### src/rtl/vm_pkg.sv
// rtl/vm_pkg.sv - coin encodings, coin values and FSM state type shared by the vending machine
package vm_pkg;

   typedef enum logic [1:0] {
      COIN_NONE = 2'b00,
      COIN_5    = 2'b01,
      COIN_10   = 2'b10,
      COIN_25   = 2'b11
   } coin_e;

   localparam int COIN_VAL_5  = 5;
   localparam int COIN_VAL_10 = 10;
   localparam int COIN_VAL_25 = 25;

   typedef enum logic [1:0] {
      ST_IDLE    = 2'd0,
      ST_COLLECT = 2'd1,
      ST_VEND    = 2'd2
   } vm_state_e;

endpackage

### src/rtl/vm_coin_decode.sv
// rtl/vm_coin_decode.sv - combinational coin code to credit value decoder
module vm_coin_decode
   import vm_pkg::*;
#(
   parameter int CREDIT_W = 8
) (
   input  logic [1:0]          coin_code,
   output logic [CREDIT_W-1:0] coin_value
);

   always_comb begin
      coin_value = '0;
      case (coin_e'(coin_code))
         COIN_5:  coin_value = CREDIT_W'(COIN_VAL_5);
         COIN_10: coin_value = CREDIT_W'(COIN_VAL_10);
         COIN_25: coin_value = CREDIT_W'(COIN_VAL_25);
         default: coin_value = '0;
      endcase
   end

endmodule

### src/rtl/multi_item_vm.sv
// rtl/multi_item_vm.sv - multi-item vending machine; VM_STOCK_EN adds per-item stock and restock
module multi_item_vm
   import vm_pkg::*;
#(
   parameter int                            NUM_ITEMS  = 4,
   parameter int                            CREDIT_W   = 8,
   parameter int                            MAX_CREDIT = 50,
   parameter logic [NUM_ITEMS*CREDIT_W-1:0] PRICES     = {8'd25, 8'd20, 8'd15, 8'd10}
`ifdef VM_STOCK_EN
   ,
   parameter int                            STOCK_INIT = 3
`endif
) (
   input  logic                 clk,
   input  logic                 reset,
   input  logic [3:0]           sel,
   input  logic                 sel_vld,
   input  logic [1:0]           coin,
   input  logic                 cancel,
   output logic                 dispense,
   output logic [3:0]           item,
   output logic [CREDIT_W-1:0]  change,
   output logic                 change_vld,
   output logic [CREDIT_W-1:0]  credit,
   output logic                 coin_reject
`ifdef VM_STOCK_EN
   ,
   input  logic                 restock,
   output logic [NUM_ITEMS-1:0] sold_out
`endif
);

   localparam logic [3:0]        NUM_ITEMS_L = 4'(NUM_ITEMS);
   localparam logic [CREDIT_W:0] MAX_L       = (CREDIT_W+1)'(MAX_CREDIT);

   vm_state_e           state_q, state_d;
   logic [CREDIT_W-1:0] credit_q, credit_d;
   logic [CREDIT_W-1:0] change_q, change_d;
   logic [3:0]          latch_q, latch_d;
   logic [3:0]          item_q, item_d;
   logic                dispense_q, dispense_d;
   logic                change_vld_q, change_vld_d;
   logic                coin_reject_q, coin_reject_d;

   logic [CREDIT_W-1:0] coin_val;
   logic [CREDIT_W-1:0] price;
   logic [CREDIT_W-1:0] new_credit;
   logic [CREDIT_W:0]   sum;
   logic [3:0]          next_item;
   logic                coin_ok;
   logic                sel_ok;
   logic                sold;
   logic                vend;

   vm_coin_decode #(.CREDIT_W(CREDIT_W)) u_coin_decode (
      .coin_code  (coin),
      .coin_value (coin_val)
   );

`ifdef VM_STOCK_EN
   localparam int STOCK_W = $clog2(STOCK_INIT + 1);
   logic [STOCK_W-1:0] stock_q [NUM_ITEMS];
   logic [STOCK_W-1:0] stock_d [NUM_ITEMS];

   always_comb begin
      sold = 1'b0;
      for (int i = 0; i < NUM_ITEMS; i++) begin
         sold_out[i] = (stock_q[i] == '0);
         if (sel == 4'(i + 1) && stock_q[i] == '0) sold = 1'b1;
      end
   end

   // Restock wins over a vend decrement landing on the same edge.
   always_comb begin
      for (int i = 0; i < NUM_ITEMS; i++) begin
         stock_d[i] = stock_q[i];
         if (restock) stock_d[i] = STOCK_W'(STOCK_INIT);
         else if (vend && next_item == 4'(i + 1) && stock_q[i] != '0) stock_d[i] = stock_q[i] - 1'b1;
      end
   end

   always_ff @(posedge clk) begin
      for (int i = 0; i < NUM_ITEMS; i++) begin
         if (!reset) stock_q[i] <= STOCK_W'(STOCK_INIT);
         else        stock_q[i] <= stock_d[i];
      end
   end
`else
   assign sold = 1'b0;
`endif

   always_comb begin
      sel_ok    = sel_vld && (sel != 4'd0) && (sel <= NUM_ITEMS_L) && !sold;
      next_item = (state_q != ST_VEND && sel_ok) ? sel : latch_q;
      sum       = {1'b0, credit_q} + {1'b0, coin_val};
      coin_ok   = (coin != 2'b00) && (sum <= MAX_L);
   end

   always_comb begin
      price = '0;
      for (int i = 0; i < NUM_ITEMS; i++) begin
         if (next_item == 4'(i + 1)) price = PRICES[i*CREDIT_W +: CREDIT_W];
      end
   end

   always_comb begin
      state_d       = state_q;
      credit_d      = credit_q;
      latch_d       = latch_q;
      dispense_d    = 1'b0;
      item_d        = 4'd0;
      change_d      = '0;
      change_vld_d  = 1'b0;
      coin_reject_d = 1'b0;
      new_credit    = credit_q;
      vend          = 1'b0;
      case (state_q)
         ST_VEND: begin
            coin_reject_d = (coin != 2'b00);
            latch_d       = 4'd0;
            state_d       = ST_IDLE;
         end
         default: begin
            if (cancel) begin
               coin_reject_d = (coin != 2'b00);
               if (credit_q != '0) begin
                  change_vld_d = 1'b1;
                  change_d     = credit_q;
               end
               credit_d = '0;
               latch_d  = 4'd0;
               state_d  = ST_IDLE;
            end else begin
               coin_reject_d = (coin != 2'b00) && !coin_ok;
               new_credit    = coin_ok ? sum[CREDIT_W-1:0] : credit_q;
               latch_d       = next_item;
               if (next_item != 4'd0 && new_credit >= price) begin
                  vend         = 1'b1;
                  dispense_d   = 1'b1;
                  item_d       = next_item;
                  change_d     = new_credit - price;
                  change_vld_d = 1'b1;
                  credit_d     = '0;
                  latch_d      = 4'd0;
                  state_d      = ST_VEND;
               end else begin
                  credit_d = new_credit;
                  state_d  = (next_item != 4'd0) ? ST_COLLECT : ST_IDLE;
               end
            end
         end
      endcase
   end

   always_ff @(posedge clk) begin
      if (!reset) begin
         state_q       <= ST_IDLE;
         credit_q      <= '0;
         latch_q       <= 4'd0;
         dispense_q    <= 1'b0;
         item_q        <= 4'd0;
         change_q      <= '0;
         change_vld_q  <= 1'b0;
         coin_reject_q <= 1'b0;
      end else begin
         state_q       <= state_d;
         credit_q      <= credit_d;
         latch_q       <= latch_d;
         dispense_q    <= dispense_d;
         item_q        <= item_d;
         change_q      <= change_d;
         change_vld_q  <= change_vld_d;
         coin_reject_q <= coin_reject_d;
      end
   end

   assign dispense    = dispense_q;
   assign item        = item_q;
   assign change      = change_q;
   assign change_vld  = change_vld_q;
   assign credit      = credit_q;
   assign coin_reject = coin_reject_q;

endmodule

### config.mk
export PLATFORM = ihp-sg13g2
export DESIGN_NAME = multi_item_vm
export DESIGN_NICKNAME = d
export VERILOG_FILES = /design/src/rtl/vm_pkg.sv /design/src/rtl/vm_coin_decode.sv /design/src/rtl/multi_item_vm.sv
export SDC_FILE = /design/constraint.sdc
export NUM_CORES = 1
export LEC_CHECK = 0
export BUFFER_PORTS_ARGS = -buffer_cell sg13g2_buf_4
export CAP_MARGIN = 40
export CELL_PAD_IN_SITES_DETAIL_PLACEMENT = 2
export CELL_PAD_IN_SITES_GLOBAL_PLACEMENT = 2
export CORE_ASPECT_RATIO = 1.5
export CORE_UTILIZATION = 38
export CTS_BUF_LIST = sg13g2_buf_2 sg13g2_buf_4 sg13g2_buf_8
export DETAILED_ROUTE_END_ITERATION = 7
export GPL_TIMING_DRIVEN = 0
export PLACE_DENSITY = 0.83
export SETUP_SLACK_MARGIN = 0.2
export SLEW_MARGIN = 20
export SYNTH_ARGS = -nofsm -noshare
export SYNTH_HDL_FRONTEND = slang
export SYNTH_HIERARCHICAL = 1
export SYNTH_SLANG_ARGS = --single-unit
### constraint.sdc
create_clock -name clk -period 2.95 [get_ports clk]
set_input_delay 0.4425 -clock clk [delete_from_list [all_inputs] [get_ports clk]]
set_output_delay 0.4425 -clock clk [all_outputs]
set_load 0.03 [all_outputs]
# After elaboration in Yosys (flattened, before gate mapping)

Cells that the tools add are included.

Flip-flop bits (word level): 29
Logic and storage cells: 59
Output and inout port bits: 23
Input bits: 10

Order comparisons: 3
Muxes and demuxes: 19
Add/subtract/negate cells: 2
Eq/ne operators: 9
Bitwise logic cells: 2
Reductions and logical operators: 15

Operator list:

| cell                                                 | count |
|---|---|
| two-way mux 8 bit                                    | 9 |
| case mux 5 bit (3 select lines)                      | 1 |
| adder 8 x 8 -> 9 bit                                 | 1 |
| <= comparator 9 x 6 -> 1 bit (second input constant) | 1 |
| equality test 4 x 2 -> 1 bit (second input constant) | 2 |
| >= comparator 8 bit                                  | 1 |
| two-way mux 4 bit                                    | 2 |
| nonzero test 4 bit                                   | 2 |
| nonzero test 8 bit                                   | 1 |
| OR reduction 4 bit                                   | 2 |
| subtractor 8 bit                                     | 1 |
| equality test 2 bit (second input constant)          | 3 |
| logical AND 1 bit                                    | 6 |
| two-way mux 1 bit                                    | 6 |
| equality test 4 x 1 -> 1 bit (second input constant) | 1 |
| equality test 4 x 3 -> 1 bit (second input constant) | 1 |
| <= comparator 4 x 3 -> 1 bit (second input constant) | 1 |
| OR reduction 3 bit                                   | 1 |
| equality test 2 x 1 -> 1 bit (second input constant) | 1 |
| two-way mux 2 bit                                    | 1 |
| != test 2 bit (second input constant)                | 1 |
| inverter 1 bit                                       | 2 |
| nonzero test 2 bit                                   | 1 |
| OR reduction 2 bit                                   | 1 |
| logical NOT 1 bit                                    | 1 |

# Logic depth before layout (Yosys ltp)

Gate-level depths: netlist (run 1).

Word-level depth: 14
Gate-level depth with buffers: 16
Depth with buffers taken out: 13

# Cells and area by module

The synthesis (run 1) kept the hierarchy.

By module, submodules not included:

| module         | seq. area each (um2) | area an instance (um2) | cells an instance | times used |
|---|---|---|---|---|
| multi_item_vm  | 1,371.7              | 4,505.0                | 354               | 1 |
| vm_coin_decode | 0.0                  | 70.8                   | 9                 | 1 |

# Least setup slack after synthesis (run 1)

No wires, ideal clock.

Kind: input -> register
From: input coin[1]
To: register item_q[1] (netlist: item[1])
Stages: 16
Required time: 2,833 ps
Path slack: 225 ps
Buffers on the path: 3
Arrival time: 2,608 ps
Setup time: 117 ps
Path through: nor2b_1 a22oi_1 buf_4 o21ai_1 o21ai_1 a221oi_1 a21o_1 buf_8 and3_2 mux2_1 buf_2 and4_1 a221oi_1 nand2b_2 inv_2 and2_1

Cells in the longest elaborated chain, start to end: 10
Elaborated cells on any way between the ends: 13
Those cells by class: add/sub: 1; order compare: 2; eq/ne: 3; mux: 2; bitwise: 1; reduce/logical: 4

RTL lines:

| element                                                             | line                 | text |
|---|---|---|
| start, declared                                                     | multi_item_vm.sv:18  | `input logic [1:0] coin,` |
| equality test 2 bit or equality test 2 x 1 -> 1 bit (tied branches) | vm_coin_decode.sv:13 | `case (coin_e'(coin_code))` |
| case mux 5 bit (3 select lines)                                     | vm_coin_decode.sv:13 |  |
| adder 8 x 8 -> 9 bit                                                | multi_item_vm.sv:95  | `sum = {1'b0, credit_q} + {1'b0, coin_val};` |
| <= comparator 9 x 6 -> 1 bit                                        | multi_item_vm.sv:96  | `coin_ok = (coin != 2'b00) && (sum <= MAX_L);` |
| logical AND 1 bit                                                   | multi_item_vm.sv:96  |  |
| two-way mux 8 bit *                                                 | multi_item_vm.sv:135 | `new_credit = coin_ok ? sum[CREDIT_W-1:0] : credit_q;` |
| >= comparator 8 bit *                                               | multi_item_vm.sv:137 | `if (next_item != 4'd0 && new_credit >= price) begin` |
| logical AND 1 bit *                                                 | multi_item_vm.sv:137 |  |
| inverter 1 bit (no source line) *                                   | --                   |  |
| OR reduction 4 bit (no source line) *                               | --                   |  |
| end signal, assigned                                                | multi_item_vm.sv:170 | `item_q <= item_d;` |
| end, declared                                                       | multi_item_vm.sv:40  | `logic [3:0] item_q, item_d;` |

Mark *: on every way between the ends. The rest lies on a longest branch, timed or not.
A chain may end at the register's enable or synchronous reset.

# Worst setup path after layout (run 1)

From: input coin[0]
To: register credit_q[0] (netlist: credit[0])

Cells in the longest elaborated chain, start to end: 10
Elaborated cells on any way between the ends: 13
Those cells by class: add/sub: 1; order compare: 2; eq/ne: 3; mux: 4; reduce/logical: 3

RTL lines:

| element                                                             | line                 | text |
|---|---|---|
| equality test 2 bit or equality test 2 x 1 -> 1 bit (tied branches) | vm_coin_decode.sv:13 |  |
| case mux 5 bit (3 select lines) *                                   | vm_coin_decode.sv:13 |  |
| named net coin_val[0]                                               | multi_item_vm.sv:45  | `logic [CREDIT_W-1:0] coin_val;` |
| adder 8 x 8 -> 9 bit *                                              | multi_item_vm.sv:95  |  |
| <= comparator 9 x 6 -> 1 bit                                        | multi_item_vm.sv:96  |  |
| logical AND 1 bit                                                   | multi_item_vm.sv:96  |  |
| two-way mux 8 bit *                                                 | multi_item_vm.sv:135 |  |
| >= comparator 8 bit                                                 | multi_item_vm.sv:137 |  |
| logical AND 1 bit                                                   | multi_item_vm.sv:137 |  |
| two-way mux 8 bit *                                                 | multi_item_vm.sv:137 |  |
| two-way mux 8 bit *                                                 | multi_item_vm.sv:124 | `if (cancel) begin` |
| end signal, assigned                                                | multi_item_vm.sv:167 | `credit_q <= credit_d;` |
| end, declared                                                       | multi_item_vm.sv:37  | `logic [CREDIT_W-1:0] credit_q, credit_d;` |

The timed path passes the listed nets; every way through them passes the cells marked *.

==> results of run 1 <==
routing by layer:
metal / global-route usage, % / up-vias / wire length (um)
Metal4: 0.409 / 2 / 1240
Metal1: - / 1521 / -
Metal2: 25.4 / 1477 / 8470
Metal5: 0 / - / 6
Metal3: 9.44 / 141 / 4680
cell type report:
| type | instances | area share, % |
|---|---|---|
| Inverter | 16 | 1.48 |
| Clock buffer | 5 | 1.21 |
| Timing Repair Buffer | 98 | 17.9 |
| Buffer | 18 | 3.15 |
| Sequential cell | 28 | 22.9 |
| Multi-Input combinational cell | 298 | 49.5 |
| Tie cell | 32 | 3.87 |
flip-flops by register name, indices dropped and copies added (netlist names):
name	flops
change_vld	1
state_q	2
item	4
latch_q	4
credit	8
change	8
coin_reject	1
timing repair:
action                                 in CTS  in global routing
endpoints found under the hold margin       0                  0
setup endpoints to repair                  23                 23
pin swaps                                   7                 18
setup buffers                              14                 44
cloned                                      0                  0
gates resized for setup                     8                 23
hold buffers                                0                  0
Yosys cell counts (3+ instances only):
| master | number |
|---|---|
| sg13g2_o21ai_1 | 42 |
| sg13g2_nand2_1 | 39 |
| sg13g2_nor2_1 | 39 |
| sg13g2_dfrbpq_1 | 28 |
| sg13g2_a21oi_1 | 26 |
| sg13g2_and2_1 | 19 |
| sg13g2_inv_1 | 15 |
| sg13g2_nand3_1 | 15 |
| sg13g2_xnor2_1 | 13 |
| sg13g2_nor3_1 | 11 |
| sg13g2_buf_1 | 10 |
| sg13g2_nand2b_1 | 10 |
| sg13g2_a21o_1 | 8 |
| sg13g2_a221oi_1 | 8 |
| sg13g2_nor2b_1 | 8 |
| sg13g2_nand4_1 | 7 |
| sg13g2_nor4_1 | 7 |
| sg13g2_or2_1 | 7 |
| sg13g2_a22oi_1 | 5 |
| sg13g2_and3_1 | 5 |
| sg13g2_and4_1 | 5 |
| sg13g2_buf_2 | 5 |
| sg13g2_or3_1 | 5 |
| sg13g2_nand3b_1 | 4 |
| sg13g2_mux2_1 | 3 |
| sg13g2_or4_1 | 3 |
| sg13g2_xor2_1 | 3 |
stage by stage:
step / utilization, % / total power, mW / std cells / worst slack, ns / area, um2
2_1_floorplan: - / 0.649 / 392 / 0.225 / 4790
3_3_place_gp: 44.3 / 0.698 / 423 / -0.498 / 5240
4_1_cts: 46.7 / 0.858 / 451 / 0.205 / 5520
6_report: 50.8 / 0.887 / 495 / 0.154 / 6000
5_1_grt: 50.8 / 0.925 / 495 / -0.0209 / 6000
3_5_place_dp: 44.9 / 0.703 / 432 / -0.645 / 5300
power breakdown:
group / total (mW) / internal, mW / switching (mW)
clock network: 0.148 / 0.0629 / 0.0847
registers: 0.528 / 0.524 / 0.00342
logic: 0.212 / 0.0891 / 0.123
total: 0.887 / 0.676 / 0.211
critical path, delay by kind of cell:
kind	cells	cell delay (ns)
buf+inv	19	1.59
simple gates	3	0.33
compound gates	5	0.53
path summary, 6_finish.rpt:
path	start	end	slack, ns	cells after the start
max	coin[0]	credit[0]	0.15	27
min	latch_q[3]	item[3]	0.32	2
max reg2reg	credit[0]	credit[0]	0.21	27
min reg2reg	latch_q[3]	item[3]	0.32	2
cell families after synthesis:
family | count (synthesis) | synth area share (%)
compound gates | 89 | 19.4
xor+xnor | 16 | 5.08
buf+inv | 34 | 5.87
flops | 28 | 30.0
mux | 4 | 1.63
other cells | 3 | 0.476
simple gates | 189 | 37.6
==> flow_results.org, run 1 <==
** Drt
- Final routed wirelength across all metal layers :: 14.4 mm
- Detailed-router iteration count before antenna repair :: 4
- In the routed design, unresolved DRC markers number 0.
- Initial detailed-routing violation count :: around 230
- Number of nets with antenna violations after detailed routing :: 0
- Mean number of vias per cell :: 6.35
- Dividing the detail-routed wire length by the instance count gives roughly 29 um.
- Summing over every cut layer, the via total after detailed routing is 3,141.

** Floorplanning
- The die covers 21,100 um2.
- After floorplanning, the core was divided into 35 placement rows.
- In this run the vertical extent of the chip is 169 um.
- The floorplan step defined a core boundary enclosing 11,800 um2.
- 33 I/O pins were placed.
- Initial core utilization :: about 39%
- Tap cells :: 0
- The floorplan step set the die width to between 100 and 150 um.

** Timing
- For the final database, setup skew stands at 0.0114 ns.
- The count of pins over their slew limit came to 0.
- Worst Max-Slew Pin Slew :: 0.403 ns
- After layout, the worst path uses between 90% and 100% of the clock period.
- Setup Viol. Count Final :: 0
- Counting I/O delays and the setup requirement, the final critical path takes between 2 and 3 ns.
- The worst pin sits at a relative slew slack of 83.9%.
- Timing would allow up to 358 MHz.
- Post-route worst hold slack :: 0.322 ns
- Summed over all failing endpoints, the final setup total negative slack is 0 ns.
- The final-report hold violation count was 0.
- Unrepaired setup endpoints after global routing :: true
- The max-fanout violation count is 0.

** Synthesis
- Post-synth top area cell :: sg13g2_dfrbpq_1
- Post-synthesis sequential area ratio :: 30.0%
- Sorting the synthesized cells by area gives the leading types as sg13g2_dfrbpq_1 30%, sg13g2_o21ai_1 8.3%, sg13g2_nand2_1 6.2%, sg13g2_nor2_1 6.2%, sg13g2_a21oi_1 5.2%.
- Top FF cell, synth :: sg13g2_dfrbpq_1
- Synthesis inferred 28 register bits.
- Top cell type's share of synthesized area :: ~30%
- Number of warnings reported in the yosys synthesis log :: 4
- In the synthesized netlist, the number of instances is approximately 360.
- A synthesized cell averages 12.6 um2.
- After synthesis, the netlist uses 38 different library cells.
- Post-synthesis cell area :: roughly 4600 um2

** Placement
- After legalization and detailed placement, the total HPWL measured 9.94 mm.
- Port-buffer cells :: 31
- Weighted congestion at the end of routability-driven global placement :: 0.459

** Layout
- Registers take 1370 um2.
- Total area of multi-input combinational cells :: about 3000 um2
- In the layout the commonest cells are 56 x sg13g2_buf_1, 42 x sg13g2_o21ai_1, 42 x sg13g2_buf_4.
- Net count of the finished layout :: 507
- Most common cell after layout, fill and taps aside :: sg13g2_buf_1
- # fillers :: 831
- The area growth from synthesis to layout is 31.1%.
- Of the cells placed in the final design, the portion with a size suffix greater than 1 is 17.0%.
- 0 antenna diodes ended up in the layout.

** Clocking
- Total CTS buffers :: 5
- Clock sinks :: 28
- CTS built an H-tree with a depth of 2.
- TritonCTS built the clock tree.
- The tree is rooted in a sg13g2_buf_4.
- The longest clock path from root to sink contains 2 buffers.
- Clock-pin slew on the worst setup and hold paths :: about 0.060 ns
- Clock latency on the worst-skew pair, taken at its later pin, is roughly 0.21 ns.

** Worst setup path
- Critical Path Fanout Max :: 6
- Data on the critical path arrives at its endpoint at 2.88 ns.
- The largest individual stage delay along the critical path comes from the cell sg13g2_a221oi_1.
- Slowest stage delay, CP :: 0.18 ns
- Cell seen most often among critical-path stages :: sg13g2_buf_1
- Endpoint class of the critical path :: flip-flop
- Required time at the endpoint of the critical path :: 3.04 ns
- The setup path with the least slack is of type input pin to flip-flop.
- Critical Path Start Type :: input pin

** GRT
- Antenna violations before repair :: 0
- The via count of the first global-routing pass is 2,851.
- Global Route Usage Sum :: 8.24%
- Global-route wire length before repair :: 19.3 mm
- Pin count of the biggest net entering global routing :: 9
- Global route total overflow :: 0

** Pwr
- Across the VDD grid, the largest voltage drop is 0.00229 V.
- Leakage dissipation :: 381 nW
- Power density of the placed cells :: 148 nW/um2

** Worst hold path
- Hold crit path type :: flip-flop to flip-flop

** Status
- The run finished with clean final reports.

** Flow run
- Max-cap violations in this run came to 0.
Note: power is estimated with default switching activity, not from simulation.
==> run 2, diff against run 1 <==
--- a/config.mk
+++ b/config.mk
@@ -14,7 +14,7 @@
 export CTS_BUF_LIST = sg13g2_buf_2 sg13g2_buf_4 sg13g2_buf_8
 export DETAILED_ROUTE_END_ITERATION = 7
 export GPL_TIMING_DRIVEN = 0
-export PLACE_DENSITY = 0.83
+export PLACE_DENSITY_LB_ADDON = 0.1
 export SETUP_SLACK_MARGIN = 0.2
 export SLEW_MARGIN = 20
 export SYNTH_ARGS = -nofsm -noshare
==> constraint.sdc (replaced) <==
create_clock -name clk -period 2.81 [get_ports clk]
set_input_delay 0.562 -clock clk [delete_from_list [all_inputs] [get_ports clk]]
set_output_delay 0.562 -clock clk [all_outputs]
set_load 0.03 [all_outputs]
==> flow_results.org, run 2 (same netlist as run 1, synthesis figures left out) <==
** Layout
- Net count of the finished layout :: 497 (was 507)
- The area used by multi-input combinational logic was 2990 um2 (was 2970 um2).
- The final instance count without filler cells is 485 (was 495).
- Sequential Area :: 1370 um2 (about the same)
- The most common cell after layout, fill and taps aside was sg13g2_buf_1 (unchanged).
- The growth of design area from synthesis to finish was 29.3% (was 31.1%).
- Leading cell types in the layout, fill and taps excluded :: 53 x sg13g2_buf_1, 42 x sg13g2_o21ai_1, 39 x sg13g2_nand2_1, 39 x sg13g2_buf_4, 34 x sg13g2_nor2_1 (was 56 x sg13g2_buf_1, 42 x sg13g2_o21ai_1, 42 x sg13g2_buf_4)
- The antenna diode instance count is 0 (unchanged).
- Layout cell share with drive strength beyond 1 :: 16.9% (was 17.0%)
- Final Core Density :: 50.1% (was 50.8%)
- # fillers :: 837 (was 831)

** Floorplanning
- Tap cells :: 0 (unchanged)
- Vertical die dimension :: 169 um (unchanged)
- The die width is 125 um (unchanged).
- The boundary pin count was 33 (unchanged).
- Initial core utilization :: 38.7% (unchanged)
- Die ar. :: 21,100 um2 (unchanged)
- The core footprint came to 11,800 um2 (unchanged).
- Standard-cell row count :: 35 (unchanged)

** Placement
- The final RePlAce weighted congestion came to 0.476 (was 0.459).
- Port-buffer cells :: 31 (unchanged)
- Worst setup slack after placement :: -0.703 ns (was -0.645 ns)
- The placed wire-length estimate after detailed placement was 10.2 mm (was 9.94 mm).
- Placed instance count :: 432 (unchanged)

** Timing
- Worst-case headroom to the max-slew limit :: 82.5% (was 83.9%)
- Final worst path period need :: approximately 2.8 ns
- Setup slack of the critical path after layout :: 0.0492 ns (was 0.154 ns)
- Fin crit share :: 98.2%
- Final TNS setup :: 0 ns (unchanged)
- Highest achievable clock rate :: 362 MHz
- The hold slack is 0.310 ns (was 0.322 ns).
- Max-fanout violation count :: 0 (unchanged)
- Final slew viol count :: 0 (unchanged)
- Final hold viol count :: 0 (unchanged)
- The number of setup violations in the final report came to 0 (unchanged).
- Clock Skews :: 0.0118 ns (was 0.0114 ns)
- The transition time at the pin with the least slew margin is 0.439 ns (was 0.403 ns).
- Unrepaired setup endpoints after global routing :: true (unchanged)

** Worst setup path
- The nature of the critical path startpoint was an input pin (unchanged).
- The maximum fanout count along the critical path was 8 (was 6).
- The type of the setup path with the least slack was input pin to flip-flop (unchanged).
- The type of destination of the critical path was a flip-flop (unchanged).
- Arrival time at the worst endpoint :: 2.84 ns (was 2.88 ns)
- Required time at the endpoint of the critical path :: 2.89 ns (was 3.04 ns)

** Pwr
- The worst vdd rail ir drop came to 0.00187 V (was 0.00229 V).
- Leakage dissipation :: 384 nW (was 381 nW)
- The power density over cell area was 157 nW/um2 (was 148 nW/um2).

** Worst hold path
- The worst min-delay path category was flip-flop to flip-flop (unchanged).

** Clocking
- Clock H-tree levels :: 2 (unchanged)
- Insertion delay to the later sink of the worst-skew pair :: 0.20 ns (was 0.21 ns)
- The cell at the root of the clock tree is sg13g2_buf_4 (unchanged).
- Maximum root-to-sink buffer count :: 2 (unchanged)
- The TritonCTS clock tree was done (unchanged).
- Clock-pin slew on the worst setup and hold paths :: 0.06 ns (about the same)
- Total CTS buffers :: 5 (unchanged)
- Clock sinks :: 28 (unchanged)

** Drt
- The violation count after the first detailed-routing iteration came to 271 (was 227).
- The overall via count from detail_route came to 3,002 (was 3,141).
- The number of iterations in the first detailed-routing pass came to 4 (unchanged).
- Final routed wirelength across all metal layers :: 13.8 mm (was 14.4 mm)
- Routed length per placed instance :: 28.4 um (was 29.1 um)
- Mean number of vias per cell :: 6.19 (was 6.35)
- # DRC :: 0 (unchanged)
- The number of nets with antenna violations after routing came to 0 (unchanged).

** GRT
- Antenna violations before repair :: 0 (unchanged)
- Global route total overflow :: 0 (unchanged)
- The global-route total usage across every layer came to 8.86% (was 8.24%).
- The maximum number of pins on one net before global-route repair was 9 (unchanged).
- Via count of the first global-routing pass :: 2,973 (was 2,851)
- The first-pass GRT wire length was 20.8 mm (was 19.3 mm).

** Flow run
- The number of maximum-capacitance constraint violations was 0 (unchanged).

** Status
- Run status :: finished, final reports clean (unchanged)
-- run 2: cell count changes in the layout (fill, tap and decap cells not counted), moves of 2 or more --
cell / delta
sg13g2_a21oi_1: -2
sg13g2_a21oi_2: +2
sg13g2_buf_1: -3
sg13g2_buf_4: -3
sg13g2_nor2_1: -4
sg13g2_buf_2: -4
sg13g2_nor2_2: +4
-- run 2: per-stage QoR --
stage | power [mW] | cell area (um2)
detailed placement | 0.741 | 5320
floorplan | 0.683 | 4810
CTS | 0.920 | 5710
global route | 0.972 | 5910
finish | 0.930 | 5910
global placement | 0.735 | 5260
-- run 2: path summary, 6_finish.rpt --
kind	from	end	slack, ns	cells after the start
max reg2reg	credit[0]	change[5]	0.15	19
min reg2reg	credit[3]	change[3]	0.31	2
min	credit[3]	change[3]	0.31	2
max	coin[0]	change[5]	0.05	20
-- run 2: worst max-delay path: stages --
cell and delay (ns):
sg13g2_buf_4 0.07, sg13g2_nor2b_2 0.08, sg13g2_buf_2 0.08, sg13g2_buf_8 0.09
sg13g2_nand2_2 0.06, sg13g2_buf_1 0.09, sg13g2_buf_1 0.09, sg13g2_a21oi_1 0.07
sg13g2_o21ai_1 0.25, sg13g2_a21o_1 0.19, sg13g2_buf_8 0.08, sg13g2_and3_2 0.15
sg13g2_mux2_1 0.12, sg13g2_buf_8 0.08, sg13g2_and4_2 0.18, sg13g2_a221oi_1 0.08
sg13g2_buf_2 0.11, sg13g2_buf_1 0.08, sg13g2_o21ai_1 0.13, sg13g2_and4_1 0.18
-- run 2: power by group --
part / switching [mW] / internal [mW] / total, mW
Clock: 0.0930 / 0.0662 / 0.159
Combinational: 0.126 / 0.0913 / 0.217
Sequential: 0.00358 / 0.550 / 0.553
Total: 0.222 / 0.707 / 0.930
-- run 2: per-layer routing --
metal | vias to the layer above | wire [um] | global-route usage, %
Metal1 | 1503 | - | -
Metal2 | 1377 | 8140 | 28.0
Metal3 | 120 | 4320 | 9.66
Metal4 | 2 | 1290 | 0.431
Metal5 | - | 10 | 0
-- run 2: layout make-up --
cell class	instances	share of cell area (%)
plain buffers	18	3.44
clock buffers	5	1.23
inverters	16	1.50
multi-input cells	298	50.6
flip-flops and latches	28	23.2
tie cells	32	3.93
repair buffers	88	16.2
-- run 2: timing repair --
| item | in CTS | in global routing |
|---|---|---|
| gates resized for setup | 13 | 17 |
| setup buffers | 31 | 17 |
| pin swaps | 22 | 10 |
| endpoints found under the setup margin | 23 | 23 |
| hold buffers | 0 | 0 |
==> run 3, diff against run 2 <==
--- a/config.mk
+++ b/config.mk
@@ -5,12 +5,13 @@
 export SDC_FILE = /design/constraint.sdc
 export NUM_CORES = 1
 export LEC_CHECK = 0
+export ABC_CLOCK_PERIOD_IN_PS = 3400
 export BUFFER_PORTS_ARGS = -buffer_cell sg13g2_buf_4
 export CAP_MARGIN = 40
-export CELL_PAD_IN_SITES_DETAIL_PLACEMENT = 2
-export CELL_PAD_IN_SITES_GLOBAL_PLACEMENT = 2
+export CELL_PAD_IN_SITES_DETAIL_PLACEMENT = 1
+export CELL_PAD_IN_SITES_GLOBAL_PLACEMENT = 1
 export CORE_ASPECT_RATIO = 1.5
-export CORE_UTILIZATION = 38
+export CORE_UTILIZATION = 50
 export CTS_BUF_LIST = sg13g2_buf_2 sg13g2_buf_4 sg13g2_buf_8
 export DETAILED_ROUTE_END_ITERATION = 7
 export GPL_TIMING_DRIVEN = 0
==> constraint.sdc (replaced) <==
create_clock -name clk -period 3.4 [get_ports clk]
set_input_delay 0.68 -clock clk [delete_from_list [all_inputs] [get_ports clk]]
set_output_delay 0.68 -clock clk [all_outputs]
set_load 0.03 [all_outputs]
==> flow_results.org, run 3 (same netlist as run 1, synthesis figures left out) <==
** Status
- Run status: finished, final reports clean (unchanged).

** Floorplanning
- I/O pins :: 33 (unchanged)
- The die span in y was 152 um (was 169 um).
- Tap cells :: 0 (unchanged)
- Std-Cell Core Area :: 8820 um2 (was 11,800 um2)
- Die span in x :: 113 um (was 125 um)
- Standard-cell row count :: 30 (was 35)
- The initial core utilization came to 51.9% (was 38.7%).
- The area enclosed by the die boundary was 17,200 um2 (was 21,100 um2).

** Worst setup path
- The required time of the critical path is 3.46 ns (was 2.89 ns).
- Capture instance of the worst register-to-register path :: credit[2] (was change[5])
- The maximum fanout count along the critical path is 8 (unchanged).
- Reg-to-reg setup timing slack :: 0.59 ns (was 0.15 ns)
- The number of cells traversed by the worst register-to-register path was 20 (was 19).
- Arrival time at the worst endpoint :: 3.14 ns (was 2.84 ns)
- Among the stages of the critical path, the cell type that occurs most often is sg13g2_buf_2.
- The type of destination of the critical path was a flip-flop (unchanged).
- Critical-path top delay cell :: sg13g2_and3_2 (was sg13g2_o21ai_1)
- Beginning of the worst register-to-register path :: credit[0] (unchanged)
- The nature of the critical path startpoint is an input pin (unchanged).
- Critical path, cell by cell: buf_4 -> nor2b_1 -> buf_2 -> buf_2 -> nand2_2 -> buf_1 -> nand2_1 -> o21ai_1 -> and3_2 -> a21o_1 -> buf_8 -> and3_2 -> mux2_1 -> buf_2 -> buf_1 -> and4_1 -> a221oi_1 -> buf_2 -> o21ai_1 -> buf_1 -> o21ai_1 (was buf_4 -> nor2b_2 -> buf_2 -> buf_8 -> nand2_2 -> buf_1 -> buf_1 -> a21oi_1 -> o21ai_1 -> a21o_1 -> buf_8 -> and3_2 -> mux2_1 -> buf_8 -> and4_2 -> a221oi_1 -> buf_2 -> buf_1 -> o21ai_1 -> and4_1).
- The type of the setup path with the least slack is input pin to flip-flop (unchanged).
- Slowest stage delay, CP :: 0.20 ns (was 0.25 ns)

** Flow run
- Total of max-cap violations :: 0 (unchanged)

** Timing
- The final-layout setup total negative slack is 0 ns (unchanged).
- Unrepaired setup endpoints after global routing :: false (was true)
- The number of setup violations in the final report was 0 (unchanged).
- Worst-case headroom to the max-slew limit :: 86.0% (was 82.5%)
- The max-fanout violation count is 0 (unchanged).
- Clock Skews :: 0.00812 ns (was 0.0118 ns)
- The final-report hold violation count is 0 (unchanged).
- Final worst path period need :: just over 3 ns
- In the finished design, the share of the clock period the worst path needs comes to 90.6%.
- The count of pins over their slew limit is 0 (unchanged).
- Worst Max-Slew Pin Slew :: 0.350 ns (was 0.439 ns)
- Highest achievable clock rate :: ~320 MHz

** Drt
- Initial detailed-routing violation count :: 233 (was 271)
- Mean number of vias per cell :: 6.30 (was 6.19)
- The number of nets with antenna violations after routing was 0 (unchanged).
- Routed length per placed instance :: 25.3 um (was 28.4 um)
- Detailed-router iteration count before antenna repair :: 4 (unchanged)
- The routed length on Metal4 came to 1.08 mm (was 1.29 mm).
- The total detailed-routing wirelength came to 11.4 mm (was 13.8 mm).
- The overall via count from detail_route was 2,842 (was 3,002).
- # DRC :: 0 (unchanged)
- The routed wire length on Metal3 came to 3.83 mm (was 4.32 mm).
- The highest metal layer with signal wires was Metal4 (was Metal5).
- Metal2 Wirelength :: 6.50 mm (was 8.14 mm)

** Worst hold path
- The number of instances on the worst hold path is 2 (unchanged).
- Hold worst-path end :: change[3] (unchanged)
- The start point of the worst min-delay path was credit[3] (unchanged).
- The worst min-delay path category is flip-flop to flip-flop (unchanged).

** GRT
- The global-route total usage across every layer was 9.30% (was 8.86%).
- Pin count of the biggest net entering global routing :: 9 (unchanged)
- The total global routing overflow was 0 (unchanged).
- The via count of the first global-routing pass came to 2,775 (was 2,973).
- The initial antenna violation count is 0 (unchanged).
- The first-pass GRT wire length came to 18.2 mm (was 20.8 mm).

** Clocking
- The cell at the root of the clock tree is sg13g2_buf_4 (unchanged).
- The TritonCTS clock tree is done (unchanged).
- The clock latency at the later pin of the worst-skew pair came to 0.20 ns (about the same).
- The clock-pin slew on the worst setup and hold paths is 0.05 ns (was 0.06 ns).
- Maximum root-to-sink buffer count :: 2 (unchanged)
- Clock sinks :: 28 (unchanged)
- The number of buffers inserted by hold repair at cts is 0 (unchanged).
- The total clock buffers created by CTS came to 5 (unchanged).
- The H-tree depth was 2 (unchanged).

** Placement
- The placed wire-length estimate after detailed placement came to 9.24 mm (was 10.2 mm).
- Port-buffer cells :: 31 (unchanged)
- Weighted congestion at the end of routability-driven global placement :: 0.465 (was 0.476)

** Layout
- Net count of the finished layout :: 463 (was 497)
- N_diodes :: 0 (unchanged)
- Area growth from synthesis to layout :: 20.5% (was 29.3%)
- Final Core Density :: 62.5% (was 50.1%)
- Most common cell after layout, fill and taps aside :: sg13g2_o21ai_1 (was sg13g2_buf_1)
- The share of final-layout standard cells stronger than drive strength 1 is 13.7% (was 16.9%).
- Leading cell types in the layout, fill and taps excluded :: 42 x sg13g2_o21ai_1, 39 x sg13g2_nand2_1, 39 x sg13g2_nor2_1 (was 53 x sg13g2_buf_1, 42 x sg13g2_o21ai_1, 39 x sg13g2_nand2_1, 39 x sg13g2_buf_4, 34 x sg13g2_nor2_1)

** Pwr
- Power density of the placed cells :: 134 nW/um2 (was 157 nW/um2)
- The leakage power total came to 183 nW (was 384 nW).
- The worst vdd rail ir drop is 0.00111 V (was 0.00187 V).
==> run 3: cell types whose count changed in the layout (fill, tap and decap cells not counted), moves of 3 or more <==
cell	previous run	this run
sg13g2_buf_1	53	27
sg13g2_nor2_1	34	39
sg13g2_nor2_2	6	1
sg13g2_a21oi_1	21	24
sg13g2_a21oi_2	5	2
sg13g2_buf_2	13	10
sg13g2_buf_8	5	2
==> run 3: layer usage <==
metal | track usage [%] | vias to the layer above
Metal5 | 0 | -
Metal4 | 1.09 | 0
Metal3 | 11.0 | 128
Metal1 | - | 1430
Metal2 | 26.8 | 1284
==> run 3: area by class of cell <==
cell class                 count  area, um2
sequential                    28       1370
buffer                        18        181
clock buffer                   5       72.6
fill                         672       3300
inverter                      16       88.9
tie                           32        232
timing repair buffer          54        631
multi-input combinational    298       2940
==> run 3: repair_timing <==
| item | in CTS | in global routing |
|---|---|---|
| endpoints found under the setup margin | 22 | 22 |
| pin swaps | 4 | 3 |
| gates resized for setup | 1 | 6 |
| setup buffers | 5 | 9 |
==> run 3: worst max path at each step <==
| stage | start | endpoint | slack, ns | cells past startpoint |
|---|---|---|---|---|
| 6_report | coin[0] | credit[2] | 0.32 | 21 |
| 5_1_grt | coin[0] | credit[2] | 0.18 | 21 |
| 4_1_cts | coin[0] | latch_q[2] | 0.22 | 20 |
| 3_5_place_dp | coin[1] | credit[2] | -0.46 | 17 |
| 3_3_place_gp | coin[1] | credit[2] | -0.27 | 16 |
| 2_1_floorplan | coin[1] | item[1] | 0.44 | 16 |
==> run 3: report_power, final <==
| group | switching (mW) | total [mW] | internal [mW] |
|---|---|---|---|
| combinational | 0.0927 | 0.154 | 0.0612 |
| sequential | 0.00297 | 0.458 | 0.455 |
| clock | 0.0703 | 0.125 | 0.0545 |
| total | 0.166 | 0.737 | 0.571 |
==> run 3: per-stage QoR <==
stage | cells | worst slack [ns] | total power, mW | hold WS, ns | area (um2)
floorplan | 392 | 0.437 | 0.563 | 0.266 | 4790
global placement | 423 | -0.271 | 0.601 | 0.298 | 5240
detailed placement | 432 | -0.458 | 0.607 | 0.291 | 5300
CTS | 442 | 0.217 | 0.733 | 0.316 | 5430
global route | 451 | 0.177 | 0.770 | 0.328 | 5510
finish | 451 | 0.318 | 0.737 | 0.320 | 5510
==> run 3: worst max-delay path, delay by kind of cell <==
| kind | cells | cell delay [ns] |
|---|---|---|
| simple gates | 6 | 0.75 |
| buf+inv | 9 | 0.93 |
| mux | 1 | 0.17 |
| compound gates | 5 | 0.61 |
